===== config.mk =====
export PLATFORM = ihp-sg13g2
export DESIGN_NAME = p19_tinyqv_uart_tx_flat
export DESIGN_NICKNAME = d
export VERILOG_FILES = /design/src/rtl/p19_tinyqv_periph_pkg.sv /design/src/rtl/p19_tinyqv_uart_tx_if.sv /design/src/rtl/p19_tinyqv_sync_fifo.sv /design/src/rtl/p19_tinyqv_uart_tx.sv /design/src/flat_wrapper.sv
export SDC_FILE = /design/constraint.sdc
export NUM_CORES = 1
export LEC_CHECK = 0
export BUFFER_PORTS_ARGS = -buffer_cell sg13g2_buf_2
export CAP_MARGIN = 25
export CORE_MARGIN = 25
export CORE_UTILIZATION = 55
export DETAILED_ROUTE_END_ITERATION = 8
export PLACE_DENSITY = 0.83
export SLEW_MARGIN = 15
export SYNTH_ARGS = -nofsm -noshare
export SYNTH_HDL_FRONTEND = slang
export SYNTH_SLANG_ARGS = --single-unit

===== constraint.sdc =====
create_clock -name clk -period 3.3 [get_ports clk]
set_clock_uncertainty 0.15 [all_clocks]
set_input_delay 0.165 -clock clk [delete_from_list [all_inputs] [get_ports clk]]
set_output_delay 0.165 -clock clk [all_outputs]
set_load 0.1 [all_outputs]

===== src/rtl/p19_tinyqv_periph_pkg.sv =====
// Shared definitions for the TinyQV UART transmit peripheral:
// register offsets, STATUS bit layout and serialiser states.
package p19_tinyqv_periph_pkg;

    localparam logic [3:0] REG_TXDATA  = 4'h0;
    localparam logic [3:0] REG_STATUS  = 4'h4;
    localparam logic [3:0] REG_DIVISOR = 4'h8;

    localparam int STATUS_BUSY_BIT  = 0;
    localparam int STATUS_FULL_BIT  = 1;
    localparam int STATUS_EMPTY_BIT = 2;
    localparam int STATUS_LEVEL_LSB = 4;
    localparam int STATUS_LEVEL_W   = 4;

    typedef enum logic [1:0] {
        ST_IDLE,
        ST_START,
        ST_DATA,
        ST_STOP
    } tx_state_e;

endpackage


===== src/rtl/p19_tinyqv_uart_tx_if.sv =====
// TinyQV non-memory data-bus slice seen by one peripheral; the bus
// wrapper has already decoded the peripheral select.
interface p19_tinyqv_uart_tx_if;

    logic        sel;
    logic [3:0]  addr;
    logic [1:0]  data_write_n;
    logic [1:0]  data_read_n;
    logic [31:0] data_in;
    logic [31:0] data_out;
    logic        data_ready;

    modport master (
        output sel, addr, data_write_n, data_read_n, data_in,
        input  data_out, data_ready
    );

    modport slave (
        input  sel, addr, data_write_n, data_read_n, data_in,
        output data_out, data_ready
    );

endinterface


===== src/rtl/p19_tinyqv_sync_fifo.sv =====
// Single-clock circular FIFO with extra-MSB pointers so full and empty
// are distinguishable without a separate counter.
module p19_tinyqv_sync_fifo #(
    parameter  int DATA_W = 8,
    parameter  int DEPTH  = 4,
    localparam int AW     = $clog2(DEPTH)
) (
    input  logic              clk,
    input  logic              rst,
    input  logic              i_push,
    input  logic              i_pop,
    input  logic [DATA_W-1:0] i_wdata,
    output logic [DATA_W-1:0] o_rdata,
    output logic              o_full,
    output logic              o_empty,
    output logic [AW:0]       o_level
);

    logic [DATA_W-1:0] r_mem [DEPTH];
    logic [AW:0]       r_wptr;
    logic [AW:0]       r_rptr;
    logic              w_pop;

    assign o_empty = (r_wptr == r_rptr);
    assign o_full  = (r_wptr[AW] != r_rptr[AW]) && (r_wptr[AW-1:0] == r_rptr[AW-1:0]);
    assign o_level = r_wptr - r_rptr;
    assign o_rdata = r_mem[r_rptr[AW-1:0]];
    assign w_pop   = i_pop & ~o_empty;

    always_ff @(posedge clk or posedge rst) begin
        if (rst) begin
            r_wptr <= '0;
            r_rptr <= '0;
        end else begin
            if (i_push)
                r_wptr <= r_wptr + (AW+1)'(1);
            if (w_pop)
                r_rptr <= r_rptr + (AW+1)'(1);
        end
    end

    // A push into a full FIFO only happens alongside a pop; the slot being
    // overwritten is read out on the same edge.
    always_ff @(posedge clk) begin
        if (i_push)
            r_mem[r_wptr[AW-1:0]] <= i_wdata;
    end

endmodule


===== src/rtl/p19_tinyqv_uart_tx.sv =====
// TinyQV UART transmitter: TXDATA/STATUS/DIVISOR registers, TX FIFO and
// an 8N1 serialiser with back-to-back frames and an empty interrupt.
module p19_tinyqv_uart_tx
    import p19_tinyqv_periph_pkg::*;
#(
    parameter int          FIFO_DEPTH = 4,
    parameter logic [15:0] DIV_RESET  = 16'd555
) (
    input  logic                 clk,
    input  logic                 rst,
    p19_tinyqv_uart_tx_if.slave  bus,
    output logic                 uart_txd,
    output logic                 tx_empty_irq
);

    localparam int LVL_W = $clog2(FIFO_DEPTH) + 1;

    function automatic logic [15:0] sat_div(input logic [15:0] v);
        return (v < 16'd2) ? 16'd2 : v;
    endfunction

    tx_state_e          r_state;
    tx_state_e          w_state_nxt;
    logic [15:0]        r_div;
    logic [15:0]        r_baud;
    logic [2:0]         r_bit;
    logic [7:0]         r_shift;
    logic               r_irq;

    logic [3:0]         w_off;
    logic               w_wr;
    logic               w_rd;
    logic               w_txdata_wr;
    logic               w_div_wr;
    logic               w_ready;
    logic               w_push;
    logic               w_pop;
    logic               w_full;
    logic               w_empty;
    logic               w_bit_end;
    logic [LVL_W-1:0]   w_level;
    logic [4:0]         w_level5;
    logic [7:0]         w_fifo_dout;
    logic [31:0]        w_rdata;
    logic               w_unused;

    assign w_off       = {bus.addr[3:2], 2'b00};
    assign w_wr        = bus.sel & (bus.data_write_n != 2'b11);
    assign w_rd        = bus.sel & (bus.data_read_n != 2'b11) & ~w_wr;
    assign w_txdata_wr = w_wr & (w_off == REG_TXDATA);
    assign w_div_wr    = w_wr & (w_off == REG_DIVISOR);
    assign w_bit_end   = (r_baud == 16'd0);

    // Only a TXDATA write against a full FIFO can stall, and a pop on the
    // same edge frees the slot it needs.
    assign w_ready        = (w_wr | w_rd) & ~(w_txdata_wr & w_full & ~w_pop);
    assign w_push         = w_txdata_wr & w_ready;
    assign bus.data_ready = w_ready;

    p19_tinyqv_sync_fifo #(
        .DATA_W (8),
        .DEPTH  (FIFO_DEPTH)
    ) u_fifo (
        .clk     (clk),
        .rst     (rst),
        .i_push  (w_push),
        .i_pop   (w_pop),
        .i_wdata (bus.data_in[7:0]),
        .o_rdata (w_fifo_dout),
        .o_full  (w_full),
        .o_empty (w_empty),
        .o_level (w_level)
    );

    always_comb begin
        w_state_nxt = r_state;
        w_pop       = 1'b0;
        case (r_state)
            ST_IDLE: begin
                if (!w_empty) begin
                    w_pop       = 1'b1;
                    w_state_nxt = ST_START;
                end
            end
            ST_START: begin
                if (w_bit_end)
                    w_state_nxt = ST_DATA;
            end
            ST_DATA: begin
                if (w_bit_end && (r_bit == 3'd7))
                    w_state_nxt = ST_STOP;
            end
            ST_STOP: begin
                if (w_bit_end) begin
                    if (!w_empty) begin
                        w_pop       = 1'b1;
                        w_state_nxt = ST_START;
                    end else begin
                        w_state_nxt = ST_IDLE;
                    end
                end
            end
            default: w_state_nxt = ST_IDLE;
        endcase
    end

    // A new divisor is only picked up when the baud counter reloads, so
    // the bit in flight keeps its length.
    always_ff @(posedge clk or posedge rst) begin
        if (rst) begin
            r_state <= ST_IDLE;
            r_baud  <= '0;
            r_bit   <= '0;
            r_div   <= DIV_RESET;
            r_irq   <= 1'b1;
        end else begin
            r_state <= w_state_nxt;
            if (w_pop || ((r_state != ST_IDLE) && w_bit_end))
                r_baud <= r_div;
            else if (r_state != ST_IDLE)
                r_baud <= r_baud - 16'd1;
            if (r_state == ST_START)
                r_bit <= '0;
            else if ((r_state == ST_DATA) && w_bit_end)
                r_bit <= r_bit + 3'd1;
            if (w_div_wr)
                r_div <= sat_div(bus.data_in[15:0]);
            if (w_push)
                r_irq <= 1'b0;
            else if ((r_state == ST_STOP) && w_bit_end && w_empty)
                r_irq <= 1'b1;
        end
    end

    always_ff @(posedge clk) begin
        if (w_pop)
            r_shift <= w_fifo_dout;
        else if ((r_state == ST_DATA) && w_bit_end)
            r_shift <= {1'b0, r_shift[7:1]};
    end

    assign uart_txd     = (r_state == ST_START) ? 1'b0 :
                          (r_state == ST_DATA)  ? r_shift[0] : 1'b1;
    assign tx_empty_irq = r_irq;

    assign w_level5 = 5'(w_level);

    always_comb begin
        w_rdata = '0;
        case (w_off)
            REG_STATUS: begin
                w_rdata[STATUS_BUSY_BIT]  = (r_state != ST_IDLE);
                w_rdata[STATUS_FULL_BIT]  = w_full;
                w_rdata[STATUS_EMPTY_BIT] = w_empty;
                w_rdata[STATUS_LEVEL_LSB +: STATUS_LEVEL_W] = w_level5[3:0];
            end
            REG_DIVISOR: w_rdata[15:0] = r_div;
            default: ;
        endcase
    end

    assign bus.data_out = w_rd ? w_rdata : 32'd0;

    assign w_unused = ^{bus.data_in[31:16], bus.addr[1:0], w_level5[4]};

endmodule


===== src/flat_wrapper.sv =====
// flat-port wrapper written by rule: the top's interface ports become plain ports
module p19_tinyqv_uart_tx_flat import p19_tinyqv_periph_pkg::*;
#(
    parameter int          FIFO_DEPTH = 4,
    parameter logic [15:0] DIV_RESET  = 16'd555
)
  (clk, rst, uart_txd, tx_empty_irq, bus_sel, bus_addr, bus_data_write_n, bus_data_read_n, bus_data_in, bus_data_out, bus_data_ready);
  p19_tinyqv_uart_tx_if bus_i ();
  input  logic clk;
  input  logic rst;
  output logic uart_txd;
  output logic tx_empty_irq;
  input wire logic [$bits(bus_i.sel)-1:0] bus_sel;
  input wire logic [$bits(bus_i.addr)-1:0] bus_addr;
  input wire logic [$bits(bus_i.data_write_n)-1:0] bus_data_write_n;
  input wire logic [$bits(bus_i.data_read_n)-1:0] bus_data_read_n;
  input wire logic [$bits(bus_i.data_in)-1:0] bus_data_in;
  output wire logic [$bits(bus_i.data_out)-1:0] bus_data_out;
  output wire logic [$bits(bus_i.data_ready)-1:0] bus_data_ready;
  assign bus_i.sel = bus_sel;
  assign bus_i.addr = bus_addr;
  assign bus_i.data_write_n = bus_data_write_n;
  assign bus_i.data_read_n = bus_data_read_n;
  assign bus_i.data_in = bus_data_in;
  assign bus_data_out = bus_i.data_out;
  assign bus_data_ready = bus_i.data_ready;
  p19_tinyqv_uart_tx #(.FIFO_DEPTH(FIFO_DEPTH), .DIV_RESET(DIV_RESET)) u_core (.clk(clk), .rst(rst), .bus(bus_i), .uart_txd(uart_txd), .tx_empty_irq(tx_empty_irq));
endmodule

==> results of run 1 <==
==> report_power, final <==
group          internal (mW)  total [mW]  switching, mW
clock                  0.377       0.651          0.274
combinational          0.279       0.581          0.302
sequential              1.81        1.97          0.165
total                   2.46        3.20          0.741
==> worst max-delay path, stage by stage (launching register included) <==
cell,delay [ns]
dfrbpq_1,0.21
nor4_2,0.25
and4_1,0.21
buf_1,0.19
nand4_1,0.22
a21oi_1,0.13
buf_2,0.24
==> layer usage <==
metal,global-route usage [%],share of wire [%],up-vias
Metal1,-,-,1774
Metal2,19.39,53,1691
Metal3,10.83,42,148
Metal4,0.1075,4.8,2
Metal5,0,0.013,-
==> cells by family after synthesis <==
kind of cell	after synthesis
buffers and inverters	74
xor gates and xnor gates	16
muxes	69
AOI/OAI and AO/OA	71
DFF	84
other	2
and+or+nand+nor	121
==> layout by cell type (no fill, tap or decap), drive strengths merged, types with 10 or more instances in the layout <==
cell	count
nor3	13
mux2	61
xnor2	12
nand2	23
o21ai	33
nor4	12
buf	83
tiehi	40
and2	10
a221oi	10
tielo	16
nand4	11
dfrbpq	84
inv	37
nor2	21
a21oi	13
a22oi	10
dlygate4sd3	16
==> repair_timing <==
item / 4_1_cts / 5_1_grt
hold buffers: 16 / 0
setup endpoints to repair: 0 / 0
hold endpoints to repair: 48 / 0
==> worst max-delay path by stage <==
stage	endpoint	cells after the start
global placement	u_core.r_shift[2]	5
floorplan	bus_data_ready	5
global route	u_core.r_shift[2]	5
detailed placement	u_core.r_shift[2]	5
finish	bus_data_ready	6
CTS	bus_data_ready	6
==> metrics by stage <==
step	hold WS, ns	instances
floorplan	0.08390	491
global placement	0.1448	508
detailed placement	0.1459	508
CTS	0.02798	553
global route	0.03551	553
finish	0.04451	553
==> state kept, by name, indices dropped and copies added, names as in the netlist <==
register              count
u_core.u_fifo.r_rptr      3
u_core.u_fifo.r_mem      32
u_core.r_state            2
u_core.r_bit              3
u_core.r_shift            8
u_core.u_fifo.r_wptr      3
u_core.r_baud            16
u_core.tx_empty_irq       1
u_core.r_div             16
==> cell type report <==
cell class / instances / share of cell area, %
repair buffers: 82 / 8.642
inverters: 25 / 1.437
multi-input cells: 277 / 37.34
flip-flops and latches: 84 / 43.46
clock inverters: 12 / 0.6898
clock buffers: 17 / 4.139
tie cells: 56 / 4.292
==> results.md, run 1 <==
Worst setup path:
- In this run the register-to-register setup slack is approximately 1.2 ns.
- The destination of the worst register-to-register timing path is u_core.r_shift[2].
- The critical path starts at u_core.r_baud[7].
- STA puts the critical path data required time at around 3.0 ns.
- The endpoint type of the worst setup path is an output pin.
- The critical path is of the reg2out type.
- The cell count of the worst reg-to-reg path is 5.
- The worst setup path is launched from a flop.
- In this run the worst path has a maximum fanout of 8.
- The arrival time of the worst setup path is 1.80 ns.
- The launch point of the worst reg-to-reg path is u_core.r_baud[7].

Drt:
- The DRC violations left is 0.
- After the first detailed-routing iteration, the DRC count stood at 198.
- Dividing the detail-routed via count by the number of cells gives approximately 6.5.
- The sum of Metal4 wire segment lengths after detailed routing is 756 um.
- The Metal3 layer wire length in the routed design is roughly 6700 um.
- The detail route stage leaves a number of antenna-violating nets equal to 0.
- The post-detailed-route wirelength per cell is between 20 and 30 um.
- The number of vias after detailed routing is between 3,000 and 4,000.
- For this block, wires on Metal2 add up to about 8400 um.
- For this block, the routed nets add up to 15,860 um of wire.
- The iteration count of the initial detailed-routing pass is 4.

Global routing:
- After global routing the overflow that remains totals 0.
- Global routing consumed, over all layers together, 7.334% of the routing resources.
- Entering global routing, the biggest net connects 17 pins.
- The first global-routing pass estimated roughly 24,000 um of wire.
- The number of antenna violations at the first check in global routing was 0.
- The number of global-route vias before repair was between 3,000 and 4,000.

Clocking:
- The total clock buffers created by CTS is 17.
- The clock tree from TritonCTS is built.
- The number of clock sinks seen by CTS is between 80 and 90.
- The buffer cell driving the clock tree root is buf_4.
- The level count of the clock H-tree is 4.
- Once the clock tree was built, the setup fixing pass inserted 0 buffers.
- Clock-pin slew was measured on the worst setup and hold paths at approximately 0.04 ns.
- Gates resized during post-CTS repair numbered 0.
- The deepest clock path buffer count is 2.
- The insertion delay to the later sink of the worst-skew pair is approximately 0.34 ns.

STA:
- The hold violation total from the final report is 0.
- The final count of negative-setup-slack endpoints is 0.
- The total negative setup slack is 0 ns.
- The final critical path takes up 64.00% of the cycle.
- For the pin with the worst max-slew slack, the measured transition is about 0.6 ns.
- The minimum clock period after layout is 2.112 ns.
- The max-fanout violation count is 1.
- The worst max-slew margin expressed relative to the limit is between 70 and 80%.
- Setup repair after global routing left no endpoint under its margin.
- The highest clock rate is about 470 MHz.
- The number of max-slew violations in the final report is 0.
- Across all setup checks in the final design, the least slack found is 1.188 ns.

Die:
- The flow inserted 0 tap cells.
- The die outline height is approximately 170 um.
- The area of the core is between 0.01 and 0.015 mm^2.
- In this run the core area contains 32 standard-cell rows.
- The die covers ~0.03 mm^2.
- The initial core utilization is between 50 and 60%.
- The number of placed I/O pins is just under 80.
- The width of the die is approximately 170 um.

Logic synthesis:
- The netlist uses 33 different library cells.
- Counting every instance in the synthesized netlist gives around 440.
- The synthesized netlist devotes under 10% of its cell area to compound gates.
- The top cell type by area accounts for about half of the synthesized area.
- The basic-gate share of the synthesized area counting and, or, nand and nor cells is between 10% and 20%.
- The count of warnings emitted by yosys is 1.
- Among all cell types in the netlist, the one instantiated most often is dfrbpq_1.
- Yosys attributes the largest share of cell area to dfrbpq_1 (50%), mux2_1 (13%), mux4_1 (3.7%), o21ai_1 (3.6%), buf_1 (2.8%).
- The leading area contributor after synthesis is dfrbpq_1.
- The per-instance average area after synthesis is 18.92 um^2.
- The mux cell area share after synthesis is about 17%.
- The cell area after synthesis is roughly 0.0083 mm^2.
- The register bit total from synthesis is 84.
- The primary flip-flop cell chosen by synthesis mapping is dfrbpq_1.
- The fraction of synthesized cell area in xor and xnor cells is 2.809%.
- After synthesis, flip-flops and latches occupy approximately 50% of the total area.
- The dominant combinational cell family by area after synthesis is multiplexers.
- The commonest cells after synthesis are dfrbpq_1 (84), mux2_1 (61), o21ai_1 (33), buf_1 (32), inv_1 (25).

Pwr:
- The power density over the cells is approximately 340 mW/mm^2.
- The overall power of the completed layout is approximately 3.2 mW.
- The maximum vdd ir drop is 0.004477 V.
- The analysis attributes to cell leakage a power of roughly 400 nW.

Outcome:
- The final reports fail on max-fanout violations.
- The run finished, with violations left.

Placement:
- The area after detailed placement is 0.008751 mm^2.
- Buffers placed on the I/O ports in this run total 43.
- The congestion estimate from routability-driven global placement came to a little under 0.5.
- The HPWL after detailed placement is roughly 12,000 um.
- Timing analysis after detailed placement gives a worst setup slack of ~1.2 ns.

Flow run:
- The number of max-capacitance violations reported is 0.

Hold path:
- The class of the most critical hold timing path is in2reg.
- For hold timing, the worst endpoint is u_core.r_div[0].
- The worst hold path was traced through 3 stages.
- The startpoint identified for the worst hold timing path is bus_sel.

Final layout:
- The diode insertion count for antenna repair is 0.
- With fillers left out, the area of the finished cells amounts to 0.009469 mm^2.
- Fill cells in the final layout number between 600 and 700.
- The growth of design area from synthesis to finish is 14.53%.
- Summing all multi-input logic gate instances after layout gives 0.003536 mm^2.
- Of the cells placed in the final design, the portion with a size suffix greater than 1 is approximately an eighth.
- For this run, the share of the core covered by cells in the final layout is around 64%.
- The total number of nets in the final design is 586.
- The sequential standard cell area is just over 0.004 mm^2.
Note: power is estimated with default switching activity, not from simulation.
==> run 2, diff against run 1 <==
- clock period: 3.3 -> 2.1 ns (I/O delays scaled with it)
==> run 2 against run 1 <==
The run still ends with max-fanout violations unresolved; count of clock-buffer cells in the layout unchanged; critical endpoint unchanged; hold slack worse by 0.0048 ns; combinational power up 62%; sequential power up 57%; critical path type unchanged; non-clock buffer count up 10; largest power group unchanged.
==> results.md, run 2 (synthesized netlist as in run 1, its figures left out) <==
Placement:
- The HPWL after detailed placement is about 12,000 um.
- The weighted congestion reported at the end of routability-driven placement is 0.4915.
- The number of port buffers is 43.
- The worst-case setup slack after placement is between 0.15 and 0.2 ns.

STA:
- The total negative setup slack is 0 ns.
- The final critical-path setup slack is between 0.1 and 0.15 ns.
- The number of max-slew violations in the final report is 0.
- The highest clock rate is around 500 MHz.
- The hold violation total from the final report is 0.
- The max-fanout violation count was 1.
- The worst pin sits at a relative slew slack of around four fifths.
- Of the available clock period, the critical path in the final layout requires ~95%.
- The actual transition at the worst max-transition pin is between 0.4 and 0.5 ns.
- Setup repair after global routing left no endpoint under its margin.
- The minimum clock period after layout is slightly below 2 ns.
- Setup violations remaining at the end of the flow were counted as 0.

Drt:
- The number of vias after detailed routing is 3,647.
- Dividing the detail-routed wire length by the instance count gives a little under 30 um.
- Summed over all layers, the routed wires come to roughly 16,000 um.
- Before antenna repair, the detailed router went through 6 iterations.
- After the first detailed-routing iteration, the DRC count stood at between 200 and 250.
- The DRC violations left is 0.
- The count of nets left with antenna violations once routing finished came out at 0.
- In the routed layout, each cell is associated on average with a via count of 6.478.

Hold path:
- In this run the most critical hold path is launched from bus_sel.
- The capture endpoint of the worst hold path is u_core.r_div[1].
- The cell depth of the worst hold path is 4.
- The path class of the tightest hold or removal check is in2reg.

Worst setup path:
- The startpoint class of the critical path is a flop.
- The worst register-to-register path has a depth of 5.
- The top fanout value on the critical path is 5.
- The combined buffer and inverter count along the critical path is 2.
- The slowest stage of the critical path belongs to the cell and4_2.
- The critical path is of the reg2out type.
- The destination of the worst register-to-register timing path is u_core.u_fifo.r_mem[2][6].
- The worst setup path is captured at an output pin.
- The launch point of the worst reg-to-reg path is u_core.u_fifo.r_rptr[1].
- The family with the most delay on the worst path is simple AND/OR/NAND/NOR gates.
- At the worst endpoint, the required time is 1.85 ns.
- The signal on the critical path passes through nor4_2, and4_2, buf_1, nand4_1, a21oi_1, buf_4.
- The worst register-to-register path has a setup slack of roughly 0.14 ns.
- For this run, the slowest stage of the critical path takes around 0.27 ns.
- For the worst setup path, the data arrival time is about 1.7 ns.

Die:
- The initial core utilization is between 50% and 60%.
- After floorplanning, the core was divided into 32 placement rows.
- The floorplan step defined a die boundary enclosing slightly below 0.03 mm^2.
- The width of the die is 172.6 um.
- During I/O placement, the number of pins put on the boundary was 78.
- The total number of tap cells is 0.
- The die outline height is 172.6 um.
- The region available for standard cell placement spans about 0.015 mm^2.

Pwr:
- The leakage power is 392.7 nW.
- The overall power of the completed layout is around 5.1 mW.
- Power spread over the standard cell area amounts to 530.4 mW/mm^2.
- The worst-case IR drop observed on VDD is between 0.01 and 0.015 V.

Clocking:
- Counting every sink on the clock net gives 84.
- TritonCTS built the clock tree.
- The level count of the clock H-tree is 4.
- The buffer cell driving the clock tree root is buf_4.
- TritonCTS created 17 clock buffers.
- The CTS clock-pin slew for the worst setup and hold paths is roughly 0.040 ns.
- The insertion delay to the later sink of the worst-skew pair is 0.34 ns.
- The deepest clock path buffer count is 2.

Final layout:
- The growth of design area from synthesis to finish is 15.69%.
- In the layout the commonest cells are dfrbpq_1 (84), mux2_1 (61), buf_2 (42).
- The share of layout cells above drive strength 1 is roughly an eighth.
- The commonest non-fill, non-tap cell in the layout is dfrbpq_1.
- The repair_antennas step left the layout with diodes totalling 0.
- The register with the most flip-flops in the layout has 32 of them.
- The total number of nets in the final design is 596.

Flow run:
- The tool flagged a number of max-cap violations equal to 0.

Global routing:
- Global routing used under 10% of the available tracks.
- The sum of overflow across all layers after global routing is 0.
- The number of global-route vias before repair came to about 3,700.
- The number of antenna violations at the first check in global routing came to 0.
- Entering global routing, the biggest net connects 17 pins.
- The wire length of the first global-routing pass is ~25,000 um.

Outcome:
- The final reports fail on max-fanout violations.
- The run finished, with violations left.
run 2: per-stage QoR:
| stage | utilization [%] | hold WS (ns) | cells | cell area [um^2] |
|---|---|---|---|---|
| 2_1_floorplan | - | 0.02390 | 491 | 8660 |
| 3_3_place_gp | 59.73 | 0.1090 | 515 | 8809 |
| 3_5_place_dp | 59.73 | 0.1284 | 515 | 8809 |
| 4_1_cts | 64.71 | 0.01934 | 561 | 9544 |
| 5_1_grt | 64.86 | 0.01774 | 563 | 9566 |
| 6_report | 64.86 | 0.03975 | 563 | 9566 |
run 2: worst max path at each step:
stage / startpoint / to / slack, ns / depth (start not counted)
floorplan: u_core.r_baud[7] / bus_data_ready / 0.39 / 5
global placement: u_core.u_fifo.r_rptr[1] / u_core.u_fifo.r_mem[0][1] / 0.25 / 5
detailed placement: u_core.u_fifo.r_rptr[1] / u_core.u_fifo.r_mem[1][3] / 0.17 / 5
CTS: u_core.r_baud[7] / bus_data_ready / 0.04 / 6
global route: u_core.u_fifo.r_rptr[1] / u_core.u_fifo.r_mem[2][6] / 0.01 / 5
finish: u_core.r_baud[11] / bus_data_ready / 0.11 / 6
run 2: power by group:
group | switching (mW) | internal [mW]
Combinational | 0.493 | 0.446
Clock | 0.439 | 0.592
Sequential | 0.264 | 2.84
Total | 1.20 | 3.88
run 2: layout make-up:
| class | count | area [um^2] |
|---|---|---|
| Sequential cell | 84 | 4115 |
| Tie cell | 56 | 406.4 |
| Multi-Input combinational cell | 277 | 3538 |
| Inverter | 25 | 136.1 |
| Timing Repair Buffer | 92 | 912.6 |
| Fill cell | 673 | 5182 |
| Clock buffer | 17 | 391.9 |
| Clock inverter | 12 | 65.32 |
run 2: timing repair:
item / CTS / global route
hold buffers: 17 / 0
gates resized for setup: 0 / 2
endpoints found under the setup margin: 0 / 1
hold endpoints to repair: 48 / 0
setup buffers: 0 / 2
run 2: worst reg2reg max path, stage by stage, from the launching register on:
cell,delay (ns)
dfrbpq_1,0.27
xnor2_1,0.23
nand3_1,0.22
a221oi_1,0.37
or4_1,0.37
mux2_1,0.24
run 2: layer usage:
layer,wire [um],share of wire [%],up-vias,track usage [%]
Metal5,54,0.33,-,0
Metal4,922,5.6,6,0.4455
Metal3,6820,42,176,11.56
Metal2,8526,52,1668,19.39
Metal1,-,-,1797,-
==> run 3, diff against run 2 <==
- ABC_AREA: default -> 1
- PLACE_DENSITY: 0.83 -> 0.84
- SYNTH_HIERARCHICAL: default -> 1
==> run 3 against run 2 <==
The flow finishes with violations (max-fanout violations, negative setup slack); register-to-register slack got worse by 0.25 ns; clock power about the same; core utilization rose by 6.4 points; combinational power fell by 16%; synthesized area down 2.0%; fmax fell by 10%; sequential cell count unchanged; final area is 5.6% higher; cell count grew 33%; critical path depth is 9 higher; largest cell class unchanged.
==> results.md, run 3 <==
Worst setup path:
- The signal on the critical path passes through nor2_2, nand3_1, nor3_2, nand3_1, nor3_2, nand3_1, nor3_2, nand3_1, nand3_1, nand3_1, inv_2, nand3_1, buf_4, buf_8, o21ai_1.
- The top fanout value on the critical path is 8.
- The required time at the worst-slack endpoint is approximately 2.2 ns.
- The number of cells on the worst reg-to-reg path is 15.
- For this design, the slowest cell found on the critical path is dfrbpq_2.
- The cell that appears most often on the critical path is nand3_1.
- The critical path is of the reg2reg type.
- The worst setup path is captured at a flop.
- The arrival time of the worst setup path is approximately 2.3 ns.
- For this run, the slowest stage of the critical path takes 0.19 ns.
- The startpoint class of the critical path is a flop.

Logic synthesis:
- Ranked by total cell area, the synthesized netlist is headed by dfrbpq_1 (51%), nand2_1 (13%), o21ai_1 (9.1%), inv_1 (4.4%), nor2_1 (3.2%).
- In the synthesized netlist, the number of instances is around 570.
- The per-instance average area after synthesis is about 14 um^2.
- dfrbpq_1 takes more of the synthesized area than any other cell.
- Sorting the synthesized cells by how often they occur yields nand2_1 (147), dfrbpq_1 (84), o21ai_1 (81), inv_1 (66), nor2_1 (36).
- The count of warnings emitted by yosys is 5.
- Counting flops and latches in the post-synthesis netlist gives 84.
- The distinct cell type count of the synthesized netlist is 28.
- Summing the sequential cell areas from Yosys gives approximately 51% of the chip area.
- The primary flip-flop cell chosen by synthesis mapping is dfrbpq_1.
- Summing every instance area after synthesis gives between 0.008 and 0.009 mm^2.
- The share of synthesized area in the top cell type comes to between 50% and 60%.
- The most instantiated library cell after synthesis is nand2_1.

Drt:
- The detailed-routing wirelength on Metal2 is about 9900 um.
- After detailed routing, the Metal3 layer carries 7530 um of wire.
- Across all layers, the routed design uses about 4,400 vias.
- The via count normalized by instance count is 5.901.
- Routed signal wires occupy layers up through Metal5.
- The final layout contains routed wiring with a total length of 18,830 um.
- After detailed routing, the Metal4 layer carries roughly 1400 um of wire.
- The first-iteration detailed-routing DRC count is 397.
- The count of nets left with antenna violations once routing finished came out at 0.
- The DRC violations left is 0.
- The post-detailed-route wirelength per cell is around 25 um.
- The first TritonRoute pass finished after 5 iterations.

Pwr:
- Sequential cells account for approximately three fifths of the total power.
- Summed over all nets, the switching power comes to approximately 1.1 mW.
- The internal power is between 3 and 4 mW.
- The power density over the cells is between 400 and 500 mW/mm^2.
- The portion of total power attributed to the clock network is a little over a fifth.
- The share of total power dissipated in combinational logic is between 10% and 20%.
- The leakage power is roughly 320 nW.
- The maximum vdd ir drop is between 0.015 and 0.02 V.
- The switching share of power is between 20% and 30%.

Outcome:
- The final reports fail on max-fanout violations, negative setup slack.
- The flow ran to the end, but the final reports show violations.

Final layout:
- The number of antenna diodes in the final layout is 0.
- Cells with a size suffix above 1 make up a little over an eighth of the layout.
- In the layout the commonest cells are nand2_1 (143), dfrbpq_1 (83), o21ai_1 (81).
- Fill cells in the final layout number about 640.
- The register with the most flip-flops in the layout has 32 of them.
- The total number of nets in the final design is around 780.
- The commonest non-fill, non-tap cell in the layout is nand2_1.
- The area growth from synthesis to layout is 24.58%.

STA:
- The final critical-path setup slack is -0.1053 ns.
- The number of max-slew violations in the final report is 0.
- The final count of negative-setup-slack endpoints is 34.
- The part of the cycle the worst path needs is 105.0%.
- The max-fanout violation count came to 1.
- The highest clock rate is roughly 450 MHz.
- Setup repair after global routing could not meet its margin everywhere.
- At the pin with the least slew margin, the transition time is 0.4193 ns.
- The hold violation total from the final report is 0.
- The worst path in the final design needs a cycle of ~2.2 ns, including I/O delays and setup.
- The worst hold margin is a little under 0.03 ns.
- The total negative setup slack is -2.354 ns.
- The worst pin sits at a relative slew slack of around 83%.

Die:
- Once the floorplan was initialized, standard cells occupied between 50% and 60% of the core.
- The width of the die is approximately 170 um.
- The row count is 31.
- The floorplan step defined a die boundary enclosing 0.02938 mm^2.
- The area of the core is approximately 0.014 mm^2.
- Across the placement rows, the number of tap cells is 0.
- The number of placed I/O pins is just under 80.
- The floorplan step set the die height to 171.4 um.

Flow run:
- The number of max-capacitance violations reported is 0.

Clocking:
- The buffer cell driving the clock tree root is buf_4.
- TritonCTS built the clock tree.
- For the worst-skew pair, the clock arrives at the later sink with an insertion delay of between 0.3 and 0.4 ns.
- The level count of the clock H-tree is 4.
- The number of clock sinks seen by CTS is between 80 and 90.
- The clock passes through at most 2 buffers.
- The total clock buffers created by CTS is 17.
- The CTS clock-pin slew for the worst setup and hold paths is about 0.040 ns.

Global routing:
- The number of global-route vias before repair came to about 4,200.
- Entering global routing, the biggest net connects 17 pins.
- Global routing consumed, over all layers together, about 8.4% of the routing resources.
- The wire length of the first global-routing pass is 27,770 um.
- Summed over all layers, the global routing overflow is 0.
- The number of antenna violations at the first check in global routing is 0.

Placement:
- The number of port buffers is 43.
- Summed over all nets, the half-perimeter wirelength after detailed placement is 12,940 um.
- At the end of routability-driven placement, the weighted congestion stood at about 0.54.

Hold path:
- The class of the most critical hold timing path is in2reg.
- The worst hold path passes through 6 cells.
## run 3: cells by family after synthesis
family,share of synthesized area (%)
buffers and inverters,8.259
xor gates and xnor gates,3.223
and+or+nand+nor,23.79
AOI/OAI and AO/OA,13.47
other,0.2686
DFF,50.76
muxes,0.2238
## run 3: worst paths after layout
check	start	end	slack (ns)
max in group asynchronous	rst	u_core/r_div[13]	0.87
setup reg to reg	u_core/r_baud[0]	u_core/u_fifo/r_mem[1][4]	-0.11
hold reg to reg	u_core/r_shift[5]	u_core/r_shift[5]	0.14
setup / recovery	u_core/r_baud[0]	u_core/u_fifo/r_mem[1][4]	-0.11
hold / removal	bus_addr[2]	u_core/r_div[6]	0.03
min in group asynchronous	rst	u_core/r_state[1]	0.34
## run 3: through the flow
stage | total power [mW] | instance area [um^2] | setup WS [ns] | std cells | util, %
finish | 4.753 | 10100 | -0.1053 | 746 | 71.25
detailed placement | 3.623 | 9099 | -0.1046 | 687 | 64.20
global placement | 3.563 | 9099 | -0.04862 | 687 | 64.20
global route | 4.929 | 10100 | -0.3190 | 746 | 71.25
CTS | 4.667 | 9907 | 0.01294 | 739 | 69.89
floorplan | 3.396 | 8560 | -0.2601 | 621 | -
## run 3: what timing repair did
action	in CTS	in global routing
endpoints found under the setup margin	31	59
resized for setup	1	24
setup buffers	4	9
hold buffers	19	0
hold endpoints to repair	60	0
pin swaps	6	5
## run 3: critical path: cells and delay by family, from the launching register on
| family | cells | cell delay (ns) |
|---|---|---|
| AO/OA/AOI/OAI | 1 | 0.09 |
| flip-flops | 1 | 0.19 |
| buffers and inverters | 3 | 0.31 |
| AND/OR/NAND/NOR | 11 | 1.33 |
## run 3: final cells by class
cell class	instances	area, um^2	area share (%)
inverter	68	395.5	3.917
clock buffer	17	391.9	3.881
clock inverter	12	65.32	0.6468
tie	56	406.4	4.024
timing repair buffer	130	1408	13.94
sequential	84	4117	40.77
multi-input combinational	379	3315	32.82
## run 3: layer usage
layer / global-route usage (%) / vias up
Metal1: - / 2171
Metal2: 21.91 / 2015
Metal3: 12.50 / 210
Metal4: 0.2019 / 6
Metal5: 0 / -
## run 3: power by group through the flow
stage | combinational [mW] | clock, mW | sequential [mW]
5_1_grt | 0.872 | 1.11 | 2.95
2_1_floorplan | 0.526 | 0 | 2.87
3_3_place_gp | 0.657 | 0 | 2.91
4_1_cts | 0.731 | 1.03 | 2.90
3_5_place_dp | 0.700 | 0 | 2.92
6_report | 0.790 | 1.04 | 2.92
